--- config.mk ---
export PLATFORM = asap7
export DESIGN_NAME = mul_sched
export DESIGN_NICKNAME = d
export VERILOG_FILES = /design/src/rtl/mul_sched.sv
export SDC_FILE = /design/constraint.sdc
export NUM_CORES = 1
export LEC_CHECK = 0
export BUFFER_PORTS_ARGS = -buffer_cell BUFx2_ASAP7_75t_R
export CORE_MARGIN = 1.5
export CORE_UTILIZATION = 41
export CORNER = TC
export CTS_CLUSTER_SIZE = 16
export DETAILED_ROUTE_END_ITERATION = 7
export PLACE_DENSITY = 0.74
export SKIP_CTS_REPAIR_TIMING = 1
export SLEW_MARGIN = 20
export SYNTH_ARGS = -nofsm -noshare
export SYNTH_HDL_FRONTEND = slang
export SYNTH_SLANG_ARGS = --single-unit
--- constraint.sdc ---
# times in ps, capacitances in fF
create_clock -name clk -period 880 [get_ports clk]
set_clock_uncertainty 15 [all_clocks]
set_input_delay 176 -clock clk [delete_from_list [all_inputs] [get_ports clk]]
set_output_delay 176 -clock clk [all_outputs]
set_load 2 [all_outputs]
--- src/rtl/mul_sched.sv ---
// mul_sched: shares one combinational multiplier between two requesters.
// Operands are latched on the request handshake and held for CALC_CYCLES
// settle cycles. The product is then registered and returned with the
// requester id over a valid/ready response handshake.
// Optional feature macro: MUL_SCHED_RR_EN selects round-robin arbitration.
// When the macro is undefined, requester 0 has fixed priority.
module mul_sched #(
    parameter int WIDTH       = 8,
    parameter int CALC_CYCLES = 2
) (
    input  logic               clk,
    input  logic               rst,
    input  logic               req0_valid,
    output logic               req0_ready,
    input  logic [WIDTH-1:0]   req0_a,
    input  logic [WIDTH-1:0]   req0_b,
    input  logic               req1_valid,
    output logic               req1_ready,
    input  logic [WIDTH-1:0]   req1_a,
    input  logic [WIDTH-1:0]   req1_b,
    output logic               rsp_valid,
    input  logic               rsp_ready,
    output logic               rsp_id,
    output logic [2*WIDTH-1:0] rsp_c,
    output logic               busy
);

    localparam int CW = (CALC_CYCLES > 1) ? $clog2(CALC_CYCLES) : 1;
    localparam logic [CW-1:0] CNT_LOAD = CW'(CALC_CYCLES - 1);

    typedef enum logic [1:0] {IDLE, CALC, DONE} state_t;

    state_t             state;
    state_t             state_next;
    logic [WIDTH-1:0]   op_a;
    logic [WIDTH-1:0]   op_b;
    logic               op_id;
    logic [CW-1:0]      cnt;
    logic               grant;
    logic               req_fire;
    logic               rsp_fire;
    logic [2*WIDTH-1:0] mul_c;

    // The shared multiplier is driven only by the operand registers. Its
    // inputs therefore change only on the request handshake edge, which lets
    // the path be treated as a CALC_CYCLES multicycle path.
    assign mul_c = (2*WIDTH)'(op_a) * (2*WIDTH)'(op_b);

    // Ready is gated by reset so that neither requester sees an accept
    // while the controller is held in reset.
    assign req0_ready = !rst && (state == IDLE) && !grant && req0_valid;
    assign req1_ready = !rst && (state == IDLE) &&  grant && req1_valid;
    assign req_fire   = req0_ready || req1_ready;
    assign rsp_fire   = rsp_valid && rsp_ready;
    assign busy       = (state != IDLE);

`ifdef MUL_SCHED_RR_EN
    logic last_grant;

    // Remember the winner of each request handshake. It resets to 1 so
    // that requester 0 wins the first contention.
    always_ff @(posedge clk or posedge rst) begin
        if (rst)
            last_grant <= 1'b1;
        else if (req_fire)
            last_grant <= grant;
    end

    // Round-robin: under contention, the requester not granted last time wins.
    always_comb begin
        grant = 1'b0;
        if (req0_valid && req1_valid)
            grant = ~last_grant;
        else
            grant = req1_valid;
    end
`else
    // Fixed priority: requester 1 wins only when requester 0 is idle.
    always_comb begin
        grant = 1'b0;
        grant = ~req0_valid;
    end
`endif

    // State register.
    always_ff @(posedge clk or posedge rst) begin
        if (rst)
            state <= IDLE;
        else
            state <= state_next;
    end

    // Next-state logic: accept -> settle window -> hold response until taken.
    always_comb begin
        state_next = state;
        case (state)
            IDLE:    if (req_fire)             state_next = CALC;
            CALC:    if (cnt == '0)            state_next = DONE;
            DONE:    if (rsp_fire)             state_next = IDLE;
            default:                           state_next = IDLE;
        endcase
    end

    // Datapath: latch operands on accept, count the settle window, then
    // capture the product and hold it until the consumer takes it.
    always_ff @(posedge clk or posedge rst) begin
        if (rst) begin
            op_a      <= '0;
            op_b      <= '0;
            op_id     <= 1'b0;
            cnt       <= '0;
            rsp_c     <= '0;
            rsp_id    <= 1'b0;
            rsp_valid <= 1'b0;
        end else begin
            if (req_fire) begin
                op_a  <= grant ? req1_a : req0_a;
                op_b  <= grant ? req1_b : req0_b;
                op_id <= grant;
                cnt   <= CNT_LOAD;
            end else if (state == CALC) begin
                if (cnt == '0) begin
                    rsp_c     <= mul_c;
                    rsp_id    <= op_id;
                    rsp_valid <= 1'b1;
                end else begin
                    cnt <= cnt - 1'b1;
                end
            end
            if (rsp_fire)
                rsp_valid <= 1'b0;
        end
    end

endmodule

==> metrics.txt, run 1 <==
M2 wire length 378 um; vias in the first global route 3,751; syn avg cell area 0.123 um^2; worst path arrival time 767 ps; routed wl M3 494 um; Final Max Slew Viols 0; Final TNS setup 0 ps; Fmax 1.37 GHz; Synth warnings 1; first-pass GRT wire length 1.72 mm; DR WL/cell 1.55 um; clk buf depth 2; DRT iter0 DRCs 108; overall routing resource usage 5.63%; clk slew on worst S/H paths 25 ps; max cap viols 0; Top Ports 58; Util after Layout 47.8%; asr flop ratio synth 100%; most common cell after layout, fill and taps aside INVx1; Critical Path RT 917 ps; Mapped Cells 481; Crit Path Max Fanout 13; routed vias/inst 6.05; Mapped Area 59.0 um^2; GPL Wtd Cong 0.545; crit path launch type flip-flop; gr ovfl total 0; Die Width 15.0 um; PortBufs 57; Slew HR 34.8%; DRT Pass-1 Iters 3; via count 3,888; root buf cell BUFx4; Detail Placement HPWL 829 um; Final setup viols 0; Final nets 630; Die Height 15.0 um; Synth Register Bits 38; final hold vios 0; initial core utilization 42.6%; Tcrit/Tclk final 82.9%; RSZ-0062 raised after global routing false; M4 wire length 93 um; HP Class flip-flop to flip-flop; area occupied by multi-input gates 38.5 um^2; final WL 994 um; minimum clock period 730 ps; CP Class flip-flop to flip-flop; sequential standard cell area 14.4 um^2; most frequent cells in the layout INVx1, NOR2x1, BUFx2; # H-tree levels 2; Clock Sinks 38; overall die area 225 um^2; post-route ant nets 0; CTS tree built; DRC 0; status finished clean; sequential-to-total area share from yosys stat 24.4%; # diodes 0; fillers 721; worst-margin pin slew 209 ps; top_reg_cell synth DFFASRHQNx1; distinct cell type count after synthesis 33; largest net degree at the start of global routing 39; total CTS buffers 5; total core area 139 um^2; FP Rows 43; worst-skew pair later-pin latency 58 ps; critical path capture point type flip-flop; share of cells above drive strength 1 31.2%; layout overhead on the synthesized area 12.3%
## layout make-up
| type | instances | share of cell area [%] |
|---|---|---|
| clock buffer | 7 | 1.39 |
| inverter | 91 | 6.01 |
| multi-input combinational | 324 | 58.0 |
| sequential | 38 | 21.7 |
| tap | 86 | 3.78 |
| tie | 38 | 2.51 |
| timing repair buffer | 59 | 6.53 |
## layer usage
layer | track usage (%) | vias to the layer above | share of wire, %
M4 | 2.00 | 26 | 9.4
M5 | 1.30 | 0 | 2.8
M2 | 12.6 | 2132 | 38
M1 | - | 1525 | -
M7 | 0 | - | 0
M3 | 11.4 | 205 | 50
M6 | 0 | 0 | 0
## state kept, by name, summed over array words and instances, names as in the netlist
| signal | count |
|---|---|
| rsp_id | 1 |
| op_b | 8 |
| op_id | 1 |
| op_a | 8 |
| state | 2 |
| cnt | 1 |
| rsp_valid | 1 |
| rsp_c | 16 |
## per-stage QoR
step | setup slack [ps] | std cells | instance area (um^2) | hold WS, ps
after floorplan | 246 | 518 | 60.6 | 39.8
after global routing | 118 | 643 | 66.3 | 43.8
final | 150 | 643 | 66.3 | 41.8
after global placement | 171 | 636 | 65.3 | 41.9
after detailed placement | 149 | 636 | 65.3 | 42.8
after CTS | 146 | 643 | 66.3 | 42.1
## worst max-delay path, cell delays in order, from the launching register on
cell	delay [ps]
DFFASRHQNx1	107
NOR2x1	38
FAx1	75
INVx1	18
FAx1	79
INVx1	18
FAx1	166
XNOR2x2	45
XNOR2x2	42
OR4x1	42
AND3x1	23
OR3x1	32
AO31x2	20
## worst paths after layout
kind                                 startpoint               endpoint  slack, ps  cells past startpoint
min                        rsp_c[0]$_DFFE_PP0P_   rsp_c[0]$_DFFE_PP0P_         42                      1
max                         op_a[6]$_DFFE_PP0P_  rsp_c[14]$_DFFE_PP0P_        150                     12
min in group asynchronous                   rst      op_id$_DFFE_PP0P_        141                      3
max reg2reg                 op_a[6]$_DFFE_PP0P_  rsp_c[14]$_DFFE_PP0P_        150                     12
min reg2reg                rsp_c[0]$_DFFE_PP0P_   rsp_c[0]$_DFFE_PP0P_         42                      1
max in group asynchronous                   rst  rsp_c[14]$_DFFE_PP0P_        670                      3
## synth_stat cells (6+ instances only)
library cell / count / share of area, %
XOR2x2: 9 / 2.4
MAJx2: 10 / 2.2
FAx1: 36 / 12
INVx1: 91 / 6.7
OR2x2: 11 / 1.6
XNOR2x2: 24 / 6.5
OR3x1: 11 / 1.6
OR4x1: 7 / 1.2
DFFASRHQNx1: 38 / 24
OAI21x1: 6 / 1.2
OA21x2: 18 / 3.1
AND2x2: 8 / 1.2
BUFx3: 8 / 1.2
OA211x2: 22 / 4.3
AO21x1: 8 / 1.2
BUFx2: 18 / 2.2
NAND2x1: 34 / 5.0
AOI21x1: 19 / 3.8
NOR2x1: 78 / 12
## cells by family after synthesis
logic type / share of synthesized area (%)
and+or+nand+nor: 24.0
buffers and inverters: 10.4
AOI/OAI and AO/OA: 16.0
adders and majority gates: 14.7
xor gates and xnor gates: 10.4
DFF: 24.4
other: 0.0741
Power of run 1 is left out: the tool's default activity adds up to more than one toggle a clock period on the data nets, which glitch-free logic cannot reach.
==> run 2: changes to the inputs <==
--- a/config.mk
+++ b/config.mk
@@ -11,7 +11,7 @@
 export CORNER = TC
 export CTS_CLUSTER_SIZE = 16
 export DETAILED_ROUTE_END_ITERATION = 7
-export PLACE_DENSITY = 0.74
+export PLACE_DENSITY = 0.76
 export SKIP_CTS_REPAIR_TIMING = 1
 export SLEW_MARGIN = 20
 export SYNTH_ARGS = -nofsm -noshare
==> constraint.sdc (replaced) <==
# times in ps, capacitances in fF
create_clock -name clk -period 620 [get_ports clk]
set_clock_uncertainty 15 [all_clocks]
set_input_delay 124 -clock clk [delete_from_list [all_inputs] [get_ports clk]]
set_output_delay 124 -clock clk [all_outputs]
set_load 2 [all_outputs]
==> run 2 against run 1 <==
  * The flow now finishes with violations (negative setup slack)
  * Via count up 9.8%
  * Routed wire length is 11% higher
  * Sequential share of layout area fell by 2.2 points
  * Core utilization grew 5.4 points
  * Critical path depth up 4
  * Final area rose by 11%
  * Global-route usage rose by 0.37 points
  * First-iteration DRC count fell by 18%
  * Flip-flop and latch count stayed put
  * Highest routed layer unchanged
  * Final cell count grew 12%
  * Critical endpoint is now rsp_c[13]$_DFFE_PP0P_
==> metrics.txt, run 2 (synthesis results as in run 1) <==
share of cells above drive strength 1 40.2%; # diodes 0; # H-tree levels 2; critical path capture point type flip-flop; Util after Layout 53.2%; most frequent cells in the layout INVx1, NOR2x1, BUFx3; initial core utilization 42.6%; CP Class flip-flop to flip-flop; overall die area 225 um^2; HP Class flip-flop to flip-flop; layout overhead on the synthesized area 24.9%; HP Start rsp_c[0]$_DFFE_PP0P_; FP Rows 43; DRT iter0 DRCs 89; total core area 139 um^2; Final TNS setup -7.89 ps; total CTS buffers 5; Critical Path RT 657 ps; worst-margin pin slew 162 ps; first-pass GRT wire length 1.83 mm; Top reg by flops rsp_c; Placed Instances 687; PortBufs 57; max cap viols 0; largest net degree at the start of global routing 39; Clock Sinks 38; Detail Placement HPWL 935 um; Fmax 1.59 GHz; Top Ports 58; DR WL/cell 1.53 um; overall routing resource usage 6.00%; GPL Wtd Cong 0.550; Die Height 15.0 um; vias in the first global route 4,058; failing checks negative setup slack; Reg2Reg Launch Point op_a[2]$_DFFE_PP0P_; worst-skew pair later-pin latency 57 ps; Final Max Slew Viols 0; post-route ant nets 0; DRC 0; biggest regs rsp_c x16, op_a x8, op_b x8; clk buf depth 2; status finished with violations; DRT Pass-1 Iters 4; clk slew on worst S/H paths 24 ps; final WL 1.10 mm; Crit Path Max Fanout 4; via count 4,269; Die Width 15.0 um; max reg flops 16; CTS tree built; fin worst setup slack -7.68 ps; minimum clock period 628 ps; Slew HR 49.3%; RSZ-0062 raised after global routing true; final hold vios 0; root buf cell BUFx4; worst path arrival time 664 ps; most common cell after layout, fill and taps aside INVx1; Final setup viols 2; routed vias/inst 5.93; Tcrit/Tclk final 101%; Final nets 707; crit path launch type flip-flop; gr ovfl total 0; non-filler cells, final 720; crit path launch op_a[2]$_DFFE_PP0P_
==> run 2: changes by cell type in the layout (fill, tap and decap cells not counted) <==
cell and change:
INVx3 +1, BUFx6f +11, NOR2x1 -4, BUFx3 +66, BUFx8 +1, NOR2x2 +4
BUFx10 -2
==> run 2: stage by stage <==
stage | setup WS, ps | instance area [um^2] | hold WS [ps]
final | -7.68 | 73.7 | 42.3
after CTS | -25.9 | 71.1 | 42.4
after floorplan | 0.676 | 61.0 | 39.8
after global routing | -38.5 | 73.7 | 44.2
after global placement | -9.17 | 70.3 | 41.8
after detailed placement | -23.5 | 70.3 | 43.2
==> run 2: final cells by class <==
class,count,area (um^2)
Timing Repair Buffer,136,11.7
Fill cell,649,64.8
Clock inverter,1,0.0729
Tie cell,38,1.66
Clock buffer,6,0.685
Multi-Input combinational cell,324,38.7
Sequential cell,38,14.4
Inverter,91,3.98
Tap cell,86,2.51
==> run 2: routing by layer <==
metal	share of wire, %	wire (um)	global-route usage (%)	vias up
M1	-	-	-	1675
M7	0	0	0	-
M4	8.4	93	1.55	29
M2	37	403	13.4	2351
M3	52	572	12.6	214
M5	3.0	33	1.51	0
M6	0	0	0	0
==> run 2: final timing paths <==
check                           cells after the start                    end  slack (ps)
worst max-delay path                               16  rsp_c[13]$_DFFE_PP0P_          -8
max in group asynchronous                           3  rsp_c[15]$_DFFE_PP0P_         464
min in group asynchronous                           3      op_id$_DFFE_PP0P_          89
worst min-delay path                                1   rsp_c[0]$_DFFE_PP0P_          42
worst min register to register                      1   rsp_c[0]$_DFFE_PP0P_          42
worst max register to register                     16  rsp_c[13]$_DFFE_PP0P_          -8
==> run 2: critical path, cell delays in order, from the launching register on <==
cell,delay [ps]
DFFASRHQNx1,73
BUFx3,29
NOR2x1,16
FAx1,66
XOR2x2,48
FAx1,40
INVx1,19
FAx1,67
INVx1,27
FAx1,30
MAJx2,36
OA22x2,27
OA211x2,32
AOI211x1,25
BUFx3,26
OAI21x1,8
OA211x2,38
Power of run 2 is left out for the same reason.
